### src/rtl/hvac_pkg.sv
// Shared types for the HVAC plant scheduler and the per-zone thermostat FSM.
//   sched_state_t : scheduler state, one-hot encoded
//   plant_mode_t  : what the shared plant is doing
//   mode_of()     : plant mode implied by a scheduler state
package hvac_pkg;

  typedef enum logic [3:0] {
    IDLE     = 4'b0001,
    RUN_HEAT = 4'b0010,
    RUN_COOL = 4'b0100,
    DEAD     = 4'b1000
  } sched_state_t;

  typedef enum logic [1:0] {
    MODE_OFF,
    MODE_HEAT,
    MODE_COOL
  } plant_mode_t;

  function automatic plant_mode_t mode_of(input sched_state_t s);
    case (s)
      RUN_HEAT: return MODE_HEAT;
      RUN_COOL: return MODE_COOL;
      default:  return MODE_OFF;
    endcase
  endfunction

endpackage

### src/rtl/rr_picker.sv
// Round-robin picker (combinational).
//   req_i    : request vector, one bit per zone
//   ptr_i    : zone index where the search starts
//   any_o    : at least one request present
//   idx_o    : first requesting zone at or above ptr_i, wrapping NZ-1 -> 0
//   onehot_o : idx_o as a one-hot vector (zero when any_o=0)
module rr_picker #(
  parameter int NZ = 4
) (
  input  logic [NZ-1:0]         req_i,
  input  logic [$clog2(NZ)-1:0] ptr_i,
  output logic                  any_o,
  output logic [$clog2(NZ)-1:0] idx_o,
  output logic [NZ-1:0]         onehot_o
);

  localparam int PW = $clog2(NZ);
  localparam int FW = $clog2(2*NZ);

  logic [2*NZ-1:0] w_dbl;
  logic [FW-1:0]   w_pos;

  // Doubling the vector turns the wrap-around search into a plain
  // lowest-set-bit search: the lower copy is masked below ptr_i, the
  // upper copy supplies the wrapped zones.
  always_comb begin
    w_dbl = {req_i, req_i} & ({(2*NZ){1'b1}} << ptr_i);
    w_pos = '0;
    for (int i = 2*NZ-1; i >= 0; i--)
      if (w_dbl[i]) w_pos = FW'(i);
  end

  assign any_o = |req_i;
  assign idx_o = (w_pos >= FW'(NZ)) ? PW'(w_pos - FW'(NZ)) : PW'(w_pos);

  always_comb begin
    onehot_o = '0;
    if (any_o) onehot_o[idx_o] = 1'b1;
  end

endmodule

### src/rtl/hvac_zone_scheduler.sv
// Shares one heating/cooling plant among NZ zones, one grant at a time,
// round-robin, with minimum run time, fairness pre-emption after MAX_ON
// and a fixed plant-off gap of DEAD cycles between grants.
//   clk_i, rst_ni  : clock, synchronous active-low reset
//   heat_req_i     : per-zone heat request (level)
//   cool_req_i     : per-zone cool request (level)
//   heat_o, cool_o : plant heater / cooler on
//   grant_o        : one-hot granted zone valve, zero when plant is off
//   busy_o         : scheduler not idle
//   conflict_o     : zones that asserted heat and cool together last cycle
// DEAD is assumed <= MAX_ON so the shared run/dead counter is wide enough.
module hvac_zone_scheduler import hvac_pkg::*; #(
  parameter int NZ     = 4,
  parameter int MIN_ON = 8,
  parameter int MAX_ON = 32,
  parameter int DEAD   = 4
) (
  input  logic          clk_i,
  input  logic          rst_ni,
  input  logic [NZ-1:0] heat_req_i,
  input  logic [NZ-1:0] cool_req_i,
  output logic          heat_o,
  output logic          cool_o,
  output logic [NZ-1:0] grant_o,
  output logic          busy_o,
  output logic [NZ-1:0] conflict_o
);

  localparam int CW = $clog2(MAX_ON+1);
  localparam int PW = $clog2(NZ);
  localparam logic [CW-1:0] C_MIN  = CW'(MIN_ON);
  localparam logic [CW-1:0] C_MAX  = CW'(MAX_ON);
  localparam logic [CW-1:0] C_DEAD = CW'(DEAD);

  sched_state_t  r_state, w_state_nxt;
  logic [CW-1:0] r_cnt, w_cnt_nxt;
  logic [PW-1:0] r_ptr, w_ptr_nxt;
  logic [NZ-1:0] r_grant, w_grant_nxt;
  logic [NZ-1:0] r_conflict;
  logic          r_heat, r_cool, r_busy;

  logic [NZ-1:0] w_valid, w_onehot;
  logic [PW-1:0] w_idx;
  logic          w_any, w_drop, w_other, w_leave;
  plant_mode_t   w_mode;

  // Zones asking for both modes are not serviceable.
  assign w_valid = heat_req_i ^ cool_req_i;

  rr_picker #(.NZ(NZ)) u_pick (
    .req_i    (w_valid),
    .ptr_i    (r_ptr),
    .any_o    (w_any),
    .idx_o    (w_idx),
    .onehot_o (w_onehot)
  );

  // Drop: granted zone no longer wants the running mode, or is in conflict.
  assign w_drop  = ((r_state == RUN_HEAT) ? ~|(r_grant & heat_req_i)
                                          : ~|(r_grant & cool_req_i))
                 | |(r_grant & heat_req_i & cool_req_i);
  assign w_other = |(w_valid & ~r_grant);
  assign w_leave = ((r_cnt >= C_MIN) && w_drop) || ((r_cnt >= C_MAX) && w_other);

  always_comb begin
    w_state_nxt = r_state;
    w_cnt_nxt   = r_cnt;
    w_ptr_nxt   = r_ptr;
    w_grant_nxt = r_grant;
    case (r_state)
      IDLE: begin
        if (w_any) begin
          w_state_nxt = heat_req_i[w_idx] ? RUN_HEAT : RUN_COOL;
          w_grant_nxt = w_onehot;
          w_cnt_nxt   = CW'(1);
          w_ptr_nxt   = (w_idx == PW'(NZ-1)) ? '0 : w_idx + 1'b1;
        end
      end
      RUN_HEAT, RUN_COOL: begin
        if (w_leave) begin
          w_state_nxt = hvac_pkg::DEAD;
          w_grant_nxt = '0;
          w_cnt_nxt   = CW'(1);
        end else if (r_cnt < C_MAX) begin
          w_cnt_nxt = r_cnt + 1'b1;
        end
      end
      hvac_pkg::DEAD: begin
        // Counter runs 1..DEAD across the dead phase.
        if (r_cnt >= C_DEAD) begin
          w_state_nxt = IDLE;
          w_cnt_nxt   = '0;
        end else begin
          w_cnt_nxt = r_cnt + 1'b1;
        end
      end
      default: begin
        w_state_nxt = IDLE;
        w_grant_nxt = '0;
        w_cnt_nxt   = '0;
      end
    endcase
  end

  assign w_mode = mode_of(w_state_nxt);

  always_ff @(posedge clk_i) begin
    if (!rst_ni) begin
      r_state    <= IDLE;
      r_cnt      <= '0;
      r_ptr      <= '0;
      r_grant    <= '0;
      r_conflict <= '0;
      r_heat     <= 1'b0;
      r_cool     <= 1'b0;
      r_busy     <= 1'b0;
    end else begin
      r_state    <= w_state_nxt;
      r_cnt      <= w_cnt_nxt;
      r_ptr      <= w_ptr_nxt;
      r_grant    <= w_grant_nxt;
      r_conflict <= heat_req_i & cool_req_i;
      r_heat     <= (w_mode == MODE_HEAT);
      r_cool     <= (w_mode == MODE_COOL);
      r_busy     <= (w_state_nxt != IDLE);
    end
  end

  assign heat_o     = r_heat;
  assign cool_o     = r_cool;
  assign grant_o    = r_grant;
  assign busy_o     = r_busy;
  assign conflict_o = r_conflict;

endmodule

### config.mk
export PLATFORM = asap7
export DESIGN_NAME = hvac_zone_scheduler
export DESIGN_NICKNAME = d
export VERILOG_FILES = /design/src/rtl/hvac_pkg.sv /design/src/rtl/rr_picker.sv /design/src/rtl/hvac_zone_scheduler.sv
export SDC_FILE = /design/constraint.sdc
export NUM_CORES = 1
export LEC_CHECK = 0
export BUFFER_PORTS_ARGS = -buffer_cell BUFx2_ASAP7_75t_R
export CAP_MARGIN = 20
export CELL_PAD_IN_SITES_DETAIL_PLACEMENT = 1
export CELL_PAD_IN_SITES_GLOBAL_PLACEMENT = 1
export CORE_ASPECT_RATIO = 1.75
export CORE_MARGIN = 1
export CORE_UTILIZATION = 48
export CORNER = WC
export CTS_CLUSTER_DIAMETER = 10
export DETAILED_ROUTE_END_ITERATION = 8
export GPL_TIMING_DRIVEN = 0
export HOLD_SLACK_MARGIN = 15.0
export PLACE_DENSITY = 0.95
export SLEW_MARGIN = 10
export SYNTH_ARGS = -nofsm -noshare
export SYNTH_HDL_FRONTEND = slang
export SYNTH_SLANG_ARGS = --single-unit
export TNS_END_PERCENT = 100
### constraint.sdc
# times in ps, capacitances in fF
create_clock -name clk_i -period 715 [get_ports clk_i]
set_input_delay 143 -clock clk_i [delete_from_list [all_inputs] [get_ports clk_i]]
set_output_delay 143 -clock clk_i [all_outputs]
set_load 5 [all_outputs]
Word-level counts from Yosys, hierarchy flattened
Index checks and enable logic that the tools add are counted.
Widths: inputs -> output; s select.
{"block": "word_totals", "reg_bits": 23, "inputBits": 10, "word_cells": 86, "out_inout_bits": 11}
{"block": "op_classes", "n_shift": 1, "add_sub_neg": 3, "n_reduce_logical": 15, "bitwise_logic": 10, "eq_ne": 13, "n_lt_le_gt_ge": 7, "mux": 29}
{"op": "$mux 3", "count": 9}
{"op": "$mux 6", "count": 4}
{"op": "$pmux 4 s3", "count": 2}
{"op": "$and 4x4->4", "count": 5}
{"op": "$mux 4", "count": 5}
{"op": "$reduce_or 4->1", "count": 5}
{"op": "$pmux 6 s3", "count": 1}
{"op": "$and 8x8->8", "count": 1}
{"op": "$eq 4x2->1 const B", "count": 2}
{"op": "$eq 4x3->1 const B", "count": 2}
{"op": "$shl 8x2->8 const A", "count": 1}
{"op": "$add 6x1->6 const B", "count": 1}
{"op": "$ge 6x3->1 const B", "count": 1}
{"op": "$ge 6x4->1 const B", "count": 1}
{"op": "$ge 6x6->1 const B", "count": 1}
{"op": "$lt 6x6->1 const B", "count": 1}
{"op": "$eq 2x2->1 const B", "count": 2}
{"op": "$eq 4x1->1 const B", "count": 1}
{"op": "$eq 4x4->1 const B", "count": 1}
{"op": "$mux 2", "count": 2}
{"op": "$ne 4x1->1 const B", "count": 1}
{"op": "$not 4->4", "count": 1}
{"op": "$pmux 2 s2", "count": 1}
{"op": "$reduce_and 2->1", "count": 2}
{"op": "other kinds (20)", "count": 25}

Logic depth before layout (Yosys ltp)
Gate-level depths: netlist (run 1).
{"block": "logic_depth", "depth_word": 20, "depth_mapped": 8}

Hierarchy
From an unflattened synthesis (run 1), not the netlist that was laid out.
{"block": "hier_totals", "hier_cells": 185, "area_unflattened_um2": 21.593}
{"module": "hvac_zone_scheduler", "area_each_um2": 18.312, "cells_per_inst": 152, "n_inst": 1}
{"module": "rr_picker", "area_each_um2": 3.280, "cells_per_inst": 33, "n_inst": 1}

Worst setup path after synthesis (run 1)
Ideal clock, no wire load.
{"block": "synth_timing", "path_kind": "input to register", "start": "input cool_req_i[1]", "end": "register r_heat (netlist: heat_o)", "setup_ps": 27.3, "arrival_ps": 446.8, "path_stages": 8, "required_time_ps": 687.7, "n_path_buf": 1, "path_slack_ps": 240.9, "cell_sequence": "XOR2x2 AO21x2 AND3x1 AO21x1 AO21x1 OA21x2 AO32x1 BUFx3"}
{"block": "synth_between", "elab_chain_cells": 18}
{"element": "from (decl)", "line_no": "hvac_zone_scheduler.sv:21", "rtl": "input logic [NZ-1:0] cool_req_i,"}
{"element": "$xor 4x4->4", "line_no": "hvac_zone_scheduler.sv:48", "rtl": "assign w_valid = heat_req_i ^ cool_req_i;"}
{"element": "$and 8x8->8", "line_no": "rr_picker.sv:27", "rtl": "w_dbl = {req_i, req_i} & ({(2*NZ){1'b1}} << ptr_i);"}
{"element": "$mux 3 (6 in a row)", "line_no": "rr_picker.sv:30", "rtl": "if (w_dbl[i]) w_pos = FW'(i);"}
{"element": "$ge 3x3->1 or $sub 2x1->2 (tied branches)", "line_no": "rr_picker.sv:34", "rtl": "assign idx_o = (w_pos >= FW'(NZ)) ? PW'(w_pos - FW'(NZ)) : PW'(w_pos);"}
{"element": "$mux 2", "line_no": "rr_picker.sv:34"}
{"element": "$bmux 1 s2", "line_no": "hvac_zone_scheduler.sv:73", "rtl": "w_state_nxt = heat_req_i[w_idx] ? RUN_HEAT : RUN_COOL;"}
{"element": "$mux 1 (not written as such)", "line_no": "hvac_zone_scheduler.sv:73"}
{"element": "$mux 3", "line_no": "hvac_zone_scheduler.sv:73"}
{"element": "$mux 4", "line_no": "hvac_zone_scheduler.sv:72", "rtl": "if (w_any) begin"}
{"element": "$pmux 4 s3 (*)", "line_no": "hvac_zone_scheduler.sv:70", "rtl": "case (r_state)"}
{"element": "$eq 4x3->1 or $eq 4x2->1 (tied branches)", "line_no": "hvac_pkg.sv:21", "rtl": "case (s)"}
{"element": "$pmux 2 s2 (*)", "line_no": "hvac_pkg.sv:21"}
{"element": "$eq 2x1->1 (*)", "line_no": "hvac_zone_scheduler.sv:123", "rtl": "r_heat <= (w_mode == MODE_HEAT);"}
{"element": "to (signal assigned)", "line_no": "hvac_zone_scheduler.sv:123"}
{"element": "to (decl)", "line_no": "hvac_zone_scheduler.sv:40", "rtl": "logic r_heat, r_cool, r_busy;"}
Mark *: on every way between the ends. The rest lies on a longest branch, timed or not. The select of a mux whose other input is x is not followed.
A chain may end at the register's enable or synchronous reset.

Worst setup path in the final report (run 1)
{"block": "layout_timing", "start": "input heat_req_i[1]", "end": "register r_heat (netlist: heat_o)"}
{"block": "layout_between", "elab_chain_cells": 18}
{"element": "from (decl)", "line_no": "hvac_zone_scheduler.sv:20", "rtl": "input logic [NZ-1:0] heat_req_i,"}
{"element": "$xor 4x4->4", "line_no": "hvac_zone_scheduler.sv:48"}
{"element": "$and 8x8->8", "line_no": "rr_picker.sv:27"}
{"element": "$mux 3 (6 in a row)", "line_no": "rr_picker.sv:30"}
{"element": "$ge 3x3->1 or $sub 2x1->2 (tied branches)", "line_no": "rr_picker.sv:34"}
{"element": "$mux 2", "line_no": "rr_picker.sv:34"}
{"element": "$bmux 1 s2", "line_no": "hvac_zone_scheduler.sv:73"}
{"element": "$mux 1 (not written as such)", "line_no": "hvac_zone_scheduler.sv:73"}
{"element": "$mux 3", "line_no": "hvac_zone_scheduler.sv:73"}
{"element": "$mux 4", "line_no": "hvac_zone_scheduler.sv:72"}
{"element": "$pmux 4 s3 (*)", "line_no": "hvac_zone_scheduler.sv:70"}
{"element": "$eq 4x3->1 or $eq 4x2->1 (tied branches)", "line_no": "hvac_pkg.sv:21"}
{"element": "$pmux 2 s2 (*)", "line_no": "hvac_pkg.sv:21"}
{"element": "$eq 2x1->1 (*)", "line_no": "hvac_zone_scheduler.sv:123"}
Marked as above.

==> summary.txt, run 1 <==
Run status
  – Status: finished clean

Critical path
  – Kind of critical path: in -> reg
  – CP Launch Type: input port
  – WP data required: 770 ps
  – WP data arrival: 515 ps
  – CP Capture Type: register
  – CP max FO: 6

Routing
  – Uppermost routed layer: M5
  – M2 WL: 147 microns
  – Vias/cell: 6.30
  – Initial DRT Pass Iterations: 2
  – Vias: 1582
  – Final ANT Viol Nets: 0
  – Drt drc: 0
  – M3 wire len: 274 microns
  – Total Wirelength: 455 microns
  – Routed M4 length: 14 microns
  – Number of DRC markers in iteration 0: 54
  – Routed WL per cell: 1.81 microns

Logic synthesis
  – Main synth FF type: DFFHQNx1
  – Post-Syn Nets: 175
  – Ys async rst share: 0%
  – Area share of the largest cell type after synthesis: 30.6%
  – Netlist Area Pre-Place: 20.0 sq um
  – #FFs+latches synth: 21
  – Avg Inst Size Synth: 0.121 sq um
  – Post-synth top cells: 21 x DFFHQNx1, 17 x INVx1, 13 x AO21x1, 11 x AND3x1
  – Synth Instances: 165
  – Most common cell in the netlist: DFFHQNx1
  – Top post-synthesis cells by area: DFFHQNx1 31%, AO21x1 5.7%, AND3x1 4.8%, AO22x1 3.9%, INVx1 3.7%
  – Synth cell types: 33
  – Yosys warnings: 1
  – Post-synth top area cell: DFFHQNx1
  – Sequential cell area fraction in the yosys report: 30.6%

STA
  – RSZ-0062 raised after global routing: no
  – Final setup vio count: 0
  – Actual slew at the worst max-slew pin: 89.7 ps
  – Headroom to the max-slew limit: 72.0%
  – Tcrit/Tclk final: 64.4%
  – Final Critical Period: 461 ps
  – F_max: 2170 MHz
  – Final count of hold timing violations: 0
  – Slew Viols, Final: 0
  – Setup Skew: 6.07 ps
  – Setup_tns: 0 ps
  – Final hold slack: 92.9 ps

Placement
  – DP Wirelength: 379 microns
  – Placer Congestion: 0.488
  – PortBufs: 20

Clock network
  – H-tree depth: 1
  – Bufs on Longest Clock Path: 2
  – Root buffer cell: BUFx2
  – CTS Buf Count: 3
  – Post-cts sizing count: 0
  – Clock latency on the worst-skew pair: 72 ps
  – Hold Buf Count CTS: 0
  – CTS tree: done
  – CTS sink count: 21
  – Setup Buffers After CTS: 0
  – Worst-path clk slew: 58 ps

Worst hold path
  – Hold crit path type: in -> reg

Global routing
  – Gr ovfl total: 0
  – Largest net degree at the start of global routing: 13
  – Number of global-route vias before repair: 1654
  – Global Route Usage Sum: 7.92%
  – First-pass GRT wire length: 747 microns

Floorplanning
  – Site Rows: 31
  – Initial Util: 49.8%
  – Core Area: 40.2 sq um
  – Total die area: 72.5 sq um
  – Die Span X: 6.88 microns
  – Io pins: 21
  – Die H: 10.5 microns

Flow run
  – Max cap viols: 0

Power and ir drop
  – Cell Pwr Density: 5440 nW/um^2
  – P_leak: 290 nW
  – VDD IR max: 0.00192 V

Layout
  – Layout cell share with drive strength beyond 1: 42.3%
  – Filler cells: 333
  – Ant diodes: 0
  – Register Area: 6.12 sq um
  – Area Growth Syn to Fin: 18.4%
  – Final core occ: 58.9%
  – Final-stage net count: 200
  – Footprint of the multi-input gates: 12.0 sq um
-- kinds of logic after synthesis --
| family | Yosys count | share of synthesized area (%) |
|---|---|---|
| DFF | 21 | 30.6 |
| xor gates and xnor gates | 8 | 6.55 |
| and+or+nand+nor | 52 | 24.0 |
| buffers and inverters | 33 | 9.32 |
| AOI/OAI and AO/OA | 51 | 29.5 |
-- cell usage in the layout, fill, tap and decap left out, drive strengths merged --
master  instances
NOR2            7
OR3             6
AND4            7
AND2            7
AO21           16
DFFHQN         21
OR2             5
INV            24
XOR2            4
AO22            6
AO33            4
NAND2           4
OA21            6
BUF            33
XNOR2           4
AND3           12
OAI21           2
AO32            3
AOI21           5
OA211           4
AO31            1
AOI22           2
OR4             4
AO221           1
AOI211          1
-- metal layers --
metal | vias up | GRT usage [%]
M7 | - | 0
M6 | 0 | 0
M5 | 0 | 3.13
M4 | 21 | 1.18
M3 | 64 | 20.2
M2 | 866 | 13.1
M1 | 631 | -
-- cell type report --
cell class	instances	area share, %
multi-input combinational	111	50.7
sequential	21	25.8
tap	62	7.63
timing repair buffer	20	6.15
inverter	24	4.92
buffer	9	2.95
clock buffer	4	1.78
-- sequential cells by signal, indices dropped and copies added (netlist names) --
name / cells
conflict_o: 4
busy_o: 1
cool_o: 1
r_cnt: 6
grant_o: 4
r_state: 2
heat_o: 1
r_ptr: 2
-- power by group --
group	switching, W	total, W	internal (W)
combinational	0.0000352	0.0000678	0.0000324
sequential	0.00000634	0.0000444	0.0000380
clock	0.00000875	0.0000167	0.00000799
total	0.0000503	0.000129	0.0000784
-- metrics by stage --
stage               cell area, sq um  total power, W  std cells  worst slack [ps]
finish                          23.7        0.000129        251               254
global route                    23.7        0.000133        251               249
CTS                             23.7        0.000129        251               257
detailed placement              23.3        0.000113        247               176
global placement                23.3        0.000111        247               180
floorplan                       20.0        0.000101        165               241
-- critical path, stage by stage --
cell and delay (ps):
BUFx2 33, XOR2x2 68, AO21x2 44, AND3x1 47
AO21x1 41, AO21x1 42, OA21x2 36, AO32x1 36
BUFx3 25
-- worst paths after layout --
path                         to     startpoint  depth (start not counted)  slack (ps)
setup reg to reg       r_cnt[0]         cool_o                          8         267
setup / recovery         heat_o  heat_req_i[1]                          9         254
hold / removal    conflict_o[1]  cool_req_i[1]                          2          93
hold reg to reg        r_ptr[0]       r_ptr[0]                          2         108
(Power assumes the default switching activity.)
==> run 2: changes to the inputs <==
--- a/config.mk
+++ b/config.mk
@@ -5,19 +5,20 @@
 export SDC_FILE = /design/constraint.sdc
 export NUM_CORES = 1
 export LEC_CHECK = 0
+export ABC_AREA = 1
 export BUFFER_PORTS_ARGS = -buffer_cell BUFx2_ASAP7_75t_R
 export CAP_MARGIN = 20
 export CELL_PAD_IN_SITES_DETAIL_PLACEMENT = 1
 export CELL_PAD_IN_SITES_GLOBAL_PLACEMENT = 1
 export CORE_ASPECT_RATIO = 1.75
 export CORE_MARGIN = 1
-export CORE_UTILIZATION = 48
+export CORE_UTILIZATION = 46
 export CORNER = WC
 export CTS_CLUSTER_DIAMETER = 10
 export DETAILED_ROUTE_END_ITERATION = 8
 export GPL_TIMING_DRIVEN = 0
 export HOLD_SLACK_MARGIN = 15.0
-export PLACE_DENSITY = 0.95
+export PLACE_DENSITY = 0.91
 export SLEW_MARGIN = 10
 export SYNTH_ARGS = -nofsm -noshare
 export SYNTH_HDL_FRONTEND = slang
==> constraint.sdc (replaced) <==
# times in ps, capacitances in fF
create_clock -name clk_i -period 430 [get_ports clk_i]
set_input_delay 86 -clock clk_i [delete_from_list [all_inputs] [get_ports clk_i]]
set_output_delay 86 -clock clk_i [all_outputs]
set_load 5 [all_outputs]
==> summary.txt, run 2 <==
Run status
  – Status: finished clean

Layout
  – Final-stage net count: 267
  – Filler cells: 435
  – Top reg by flops: r_cnt
  – Ant diodes: 0
  – Final core occ: 56.0%
  – Most frequent cells in the layout: 31 x INVx1, 28 x BUFx2, 25 x NAND2x1, 22 x NOR2x1, 22 x AOI21x1
  – Register Area: 6.12 sq um
  – Layout cell share with drive strength beyond 1: 32.4%
  – Footprint of the multi-input gates: 17.6 sq um
  – Area Growth Syn to Fin: 17.1%
  – Max reg flops: 6
  – Most common cell after layout, fill and taps aside: INVx1

Floorplanning
  – Initial Util: 47.8%
  – Site Rows: 36
  – Die H: 12.0 microns
  – Io pins: 21
  – Core Area: 55.1 sq um
  – Total die area: 92.7 sq um
  – Die Span X: 7.72 microns

Placement
  – PortBufs: 18
  – Pre-CTS setup slack: -42.3 ps
  – DP Wirelength: 461 microns
  – Placer Congestion: 0.513

Logic synthesis
  – #FFs+latches synth: 21
  – Main synth FF type: DFFHQNx1
  – Top post-synthesis cells by area: DFFHQNx1 23%, AOI21x1 9.7%, NAND2x1 9.0%, NOR2x1 7.3%, OAI21x1 5.8%
  – Post-Syn Nets: 237
  – Yosys warnings: 1
  – Synth Instances: 227
  – Most common cell in the netlist: INVx1
  – Netlist Area Pre-Place: 26.3 sq um
  – Post-synth top area cell: DFFHQNx1
  – Avg Inst Size Synth: 0.116 sq um
  – Post-synth top cells: 32 x INVx1, 27 x NAND2x1, 22 x AOI21x1, 22 x NOR2x1, 21 x DFFHQNx1
  – Ys async rst share: 0%
  – Synth cell types: 28
  – Area share of the largest cell type after synthesis: 23.3%
  – Sequential cell area fraction in the yosys report: 23.3%

Routing
  – Final ANT Viol Nets: 0
  – Total Wirelength: 540 microns
  – Vias/cell: 5.68
  – Routed WL per cell: 1.65 microns
  – Initial DRT Pass Iterations: 2
  – Vias: 1862
  – Number of DRC markers in iteration 0: 23
  – Drt drc: 0

STA
  – Final hold slack: 44.1 ps
  – Tcrit/Tclk final: 95.6%
  – Final setup vio count: 0
  – Headroom to the max-slew limit: 68.8%
  – Final setup margin: 19.0 ps
  – Setup Skew: 9.08 ps
  – RSZ-0062 raised after global routing: no
  – Final Critical Period: 411 ps
  – Slew Viols, Final: 0
  – Actual slew at the worst max-slew pin: 99.8 ps
  – F_max: 2430 MHz
  – Final count of hold timing violations: 0

Clock network
  – CTS tree: done
  – Root buffer cell: BUFx2
  – H-tree depth: 1
  – Worst-path clk slew: 63 ps
  – Hold Buf Count CTS: 0
  – CTS sink count: 21
  – CTS Buf Count: 3
  – Clock latency on the worst-skew pair: 76 ps
  – Bufs on Longest Clock Path: 2

Power and ir drop
  – P_leak: 365 nW
  – Cell Pwr Density: 8690 nW/um^2
  – VDD IR max: 0.00484 V

Global routing
  – Number of global-route vias before repair: 1912
  – Global Route Usage Sum: 7.47%
  – Gr ovfl total: 0
  – First-pass GRT wire length: 881 microns
  – Largest net degree at the start of global routing: 13

Critical path
  – CP Launch Type: register
  – Reg2Reg Launch Point: heat_o
  – WP data arrival: 466 ps
  – Flop2flop setup slack: 19 ps
  – R2R cell count: 9
  – Worst R2R End: r_cnt[2]
  – CP Capture Type: register
  – WP data required: 485 ps
  – CP max FO: 6
  – CP endpoint: r_cnt[2]
  – Kind of critical path: reg -> reg
  – CP startpoint: heat_o

Worst hold path
  – Hold_sp: rst_ni
  – Hold crit path type: in -> reg

Flow run
  – Max cap viols: 0
==> run 2: cell types whose count changed in the layout (fill, tap and decap cells not counted), moves of 5 or more <==
cell,delta
OAI21x1,+11
NOR2x1,+16
AOI21x1,+17
AO21x1,-8
NAND3x1,+5
NAND2x2,+7
NAND2x1,+21
AND4x1,-7
AO22x1,-6
INVx1,+14
OAI22x1,+8
OR2x2,-5
==> run 2: critical path: stages (launching register included) <==
cell and delay (ps):
DFFHQNx1 107, NOR2x1 38, AND2x2 47, OAI21x1 20
AOI21x1 23, OAI21x1 24, OAI21x1 51, BUFx2 48
NAND3x1 16, AOI21x1 18
==> run 2: stage by stage <==
| step | cells | instance area (sq um) | setup TNS, ps | power, W |
|---|---|---|---|---|
| 2_1_floorplan | 227 | 26.3 | 0 | 0.000210 |
| 3_3_place_gp | 317 | 29.7 | -251 | 0.000232 |
| 3_5_place_dp | 317 | 29.7 | -285 | 0.000235 |
| 4_1_cts | 325 | 30.5 | 0 | 0.000265 |
| 5_1_grt | 328 | 30.8 | 0 | 0.000278 |
| 6_report | 328 | 30.8 | 0 | 0.000268 |
==> run 2: how the worst min path moves through the flow <==
stage | end | slack, ps | cells past startpoint
final | r_cnt[5] | 44 | 2
after global routing | r_cnt[5] | 42 | 2
after CTS | r_cnt[5] | 44 | 2
after detailed placement | r_cnt[4] | 120 | 2
after global placement | cool_o | 118 | 3
after floorplan | conflict_o[3] | 98 | 2
==> run 2: cell type report <==
| cell class | instances | area share (%) |
|---|---|---|
| flip-flops and latches | 21 | 19.9 |
| inverters | 43 | 6.86 |
| repair buffers | 25 | 6.00 |
| clock buffers | 4 | 1.37 |
| plain buffers | 7 | 2.17 |
| multi-input cells | 156 | 56.9 |
| well taps | 72 | 6.81 |
==> run 2: kinds of logic after synthesis <==
group                  after synthesis  synth area share [%]
AO/OA/AOI/OAI                       60                  27.2
XOR/XNOR                            11                  6.70
buffers and inverters               50                  10.5
flip-flops                          21                  23.3
AND/OR/NAND/NOR                     85                  32.3
==> run 2: timing repair <==
action,CTS,global route
gates resized for setup,1,2
setup buffers,4,3
endpoints found under the setup margin,6,6
pin swaps,1,1
==> run 2: report_power, final <==
part	internal [W]	switching [W]	total (W)
sequential	0.0000630	0.00000508	0.0000682
clock	0.0000133	0.0000154	0.0000287
combinational	0.0000644	0.000106	0.000171
total	0.000141	0.000127	0.000268
==> run 2: metal layers <==
metal | wire (microns) | track usage, %
M6 | 0 | 0
M5 | 14 | 2.23
M2 | 163 | 12.2
M7 | 0 | 0
M4 | 16 | 1.26
M3 | 345 | 19.4
==> run 3: changes to the inputs <==
==> constraint.sdc (replaced) <==
# times in ps, capacitances in fF
create_clock -name clk_i -period 465 [get_ports clk_i]
set_input_delay 93 -clock clk_i [delete_from_list [all_inputs] [get_ports clk_i]]
set_output_delay 93 -clock clk_i [all_outputs]
set_load 5 [all_outputs]
==> summary.txt, run 3 (synthesis gave the netlist of run 2 again) <==
Critical path
  – CP cell instances: AND2x2 > NAND2x1 > OAI21x1 > AOI21x1 > OAI21x1 > OAI21x1 > AND3x1 > AND2x2
  – WP data arrival: 502 ps
  – WP data required: 522 ps
  – CP Capture Type: register
  – CP max FO: 7
  – Top cell by count, worst path: OAI21x1
  – Flop2flop setup slack: 21 ps
  – Kind of critical path: reg -> reg
  – CP max stage delay: 103 ps
  – CP Launch Type: register
  – Critical path's slowest cell: DFFHQNx1

Clock network
  – CTS sink count: 21
  – H-tree depth: 1
  – CTS tree: done
  – Bufs on Longest Clock Path: 2
  – Clock latency on the worst-skew pair: 75 ps
  – CTS Buf Count: 3
  – Setup Buffers After CTS: 0
  – Worst-path clk slew: 62 ps
  – Root buffer cell: BUFx2
  – Hold Buf Count CTS: 0
  – Post-cts sizing count: 0

Floorplanning
  – Site Rows: 36
  – Core Area: 55.1 sq um
  – Total die area: 92.7 sq um
  – Initial Util: 47.8%
  – Die Span X: 7.72 microns
  – Io pins: 21
  – Die H: 12.0 microns

Global routing
  – Global Route Usage Sum: 7.38%
  – First-pass GRT wire length: 871 microns
  – Largest net degree at the start of global routing: 13
  – Number of global-route vias before repair: 1891
  – Gr ovfl total: 0

Layout
  – Layout cell share with drive strength beyond 1: 29.3%
  – Area Growth Syn to Fin: 14.6%
  – Most frequent cells in the layout: 32 x INVx1, 27 x NAND2x1, 23 x BUFx2, 22 x NOR2x1, 22 x AOI21x1
  – Footprint of the multi-input gates: 17.4 sq um
  – Register Area: 6.12 sq um
  – Final core occ: 54.7%
  – Final-stage net count: 260
  – Design Area, Final: 30.2 sq um
  – Max reg flops: 6
  – Top reg by flops: r_cnt
  – Most common cell after layout, fill and taps aside: INVx1
  – Filler cells: 434
  – Ant diodes: 0

STA
  – Setup Skew: 9.02 ps
  – Final hold slack: 51.9 ps
  – RSZ-0062 raised after global routing: no
  – Slew Viols, Final: 0
  – Setup_tns: 0 ps
  – Actual slew at the worst max-slew pin: 128 ps
  – Tcrit/Tclk final: 95.5%
  – Headroom to the max-slew limit: 60.1%
  – Final setup vio count: 0
  – Final Critical Period: 444 ps
  – F_max: 2250 MHz
  – Final count of hold timing violations: 0

Power and ir drop
  – Pint: 0.000126 W
  – Total chip power: 0.000240 W
  – P_leak: 349 nW
  – Combinational fraction of design power: 62.7%
  – VDD IR max: 0.00443 V
  – Cell Pwr Density: 7970 nW/um^2
  – Switching pwr: 0.000114 W
  – Switching share of power: 47.6%
  – Share of power burned in registers: 26.4%
  – Power share of the clock group: 10.9%

Placement
  – DP Wirelength: 461 microns
  – Placed Area: 29.7 sq um
  – PortBufs: 18
  – Placer Congestion: 0.513

Flow run
  – Max cap viols: 0

Worst hold path
  – Hold crit path type: in -> reg

Routing
  – Initial DRT Pass Iterations: 2
  – Drt drc: 0
  – Vias/cell: 5.72
  – Number of DRC markers in iteration 0: 27
  – Vias: 1837
  – Final ANT Viol Nets: 0
  – Routed WL per cell: 1.64 microns
  – Total Wirelength: 528 microns

Run status
  – Status: finished clean
==> run 3: path summary, 6_finish.rpt <==
path / start / to / cells past startpoint
worst max-delay path: cool_o / r_cnt[4] / 8
worst max register to register: cool_o / r_cnt[4] / 8
worst min register to register: r_cnt[4] / r_cnt[4] / 2
worst min-delay path: rst_ni / r_cnt[5] / 2
==> run 3: power groups by stage <==
stage | Clock [W] | Combinational, W | Sequential (W)
6_report | 0.0000262 | 0.000151 | 0.0000635
5_1_grt | 0.0000278 | 0.000158 | 0.0000642
4_1_cts | 0.0000267 | 0.000152 | 0.0000636
3_5_place_dp | 0 | 0.000151 | 0.0000656
3_3_place_gp | 0 | 0.000150 | 0.0000652
2_1_floorplan | 0 | 0.000129 | 0.0000650
==> run 3: metal layers <==
layer	wire length [microns]	track usage, %	up-vias	share of wire [%]
M6	0	0	0	0
M5	14	2.23	0	2.7
M3	333	19.1	50	63
M4	17	1.26	15	3.2
M2	162	12.0	1001	31
M1	-	-	771	-
M7	0	0	-	0
==> run 3: through the flow <==
| step | worst slack [ps] | instances |
|---|---|---|
| after floorplan | 53.5 | 227 |
| after global routing | 4.82 | 321 |
| final | 20.7 | 321 |
| after detailed placement | -14.3 | 317 |
| after CTS | 19.6 | 321 |
| after global placement | -10.5 | 317 |
==> run 3: critical path: cells and delay by family (launching register included) <==
kind / cells / cell delay, ps
flip-flops: 1 / 103
AO/OA/AOI/OAI: 4 / 146
AND/OR/NAND/NOR: 4 / 178
==> run 3: layout make-up <==
cell class / count / area share (%)
Sequential cell: 21 / 20.3
Buffer: 7 / 2.22
Tap cell: 72 / 6.96
Inverter: 43 / 6.96
Multi-Input combinational cell: 156 / 57.8
Clock buffer: 4 / 1.40
Timing Repair Buffer: 18 / 4.35
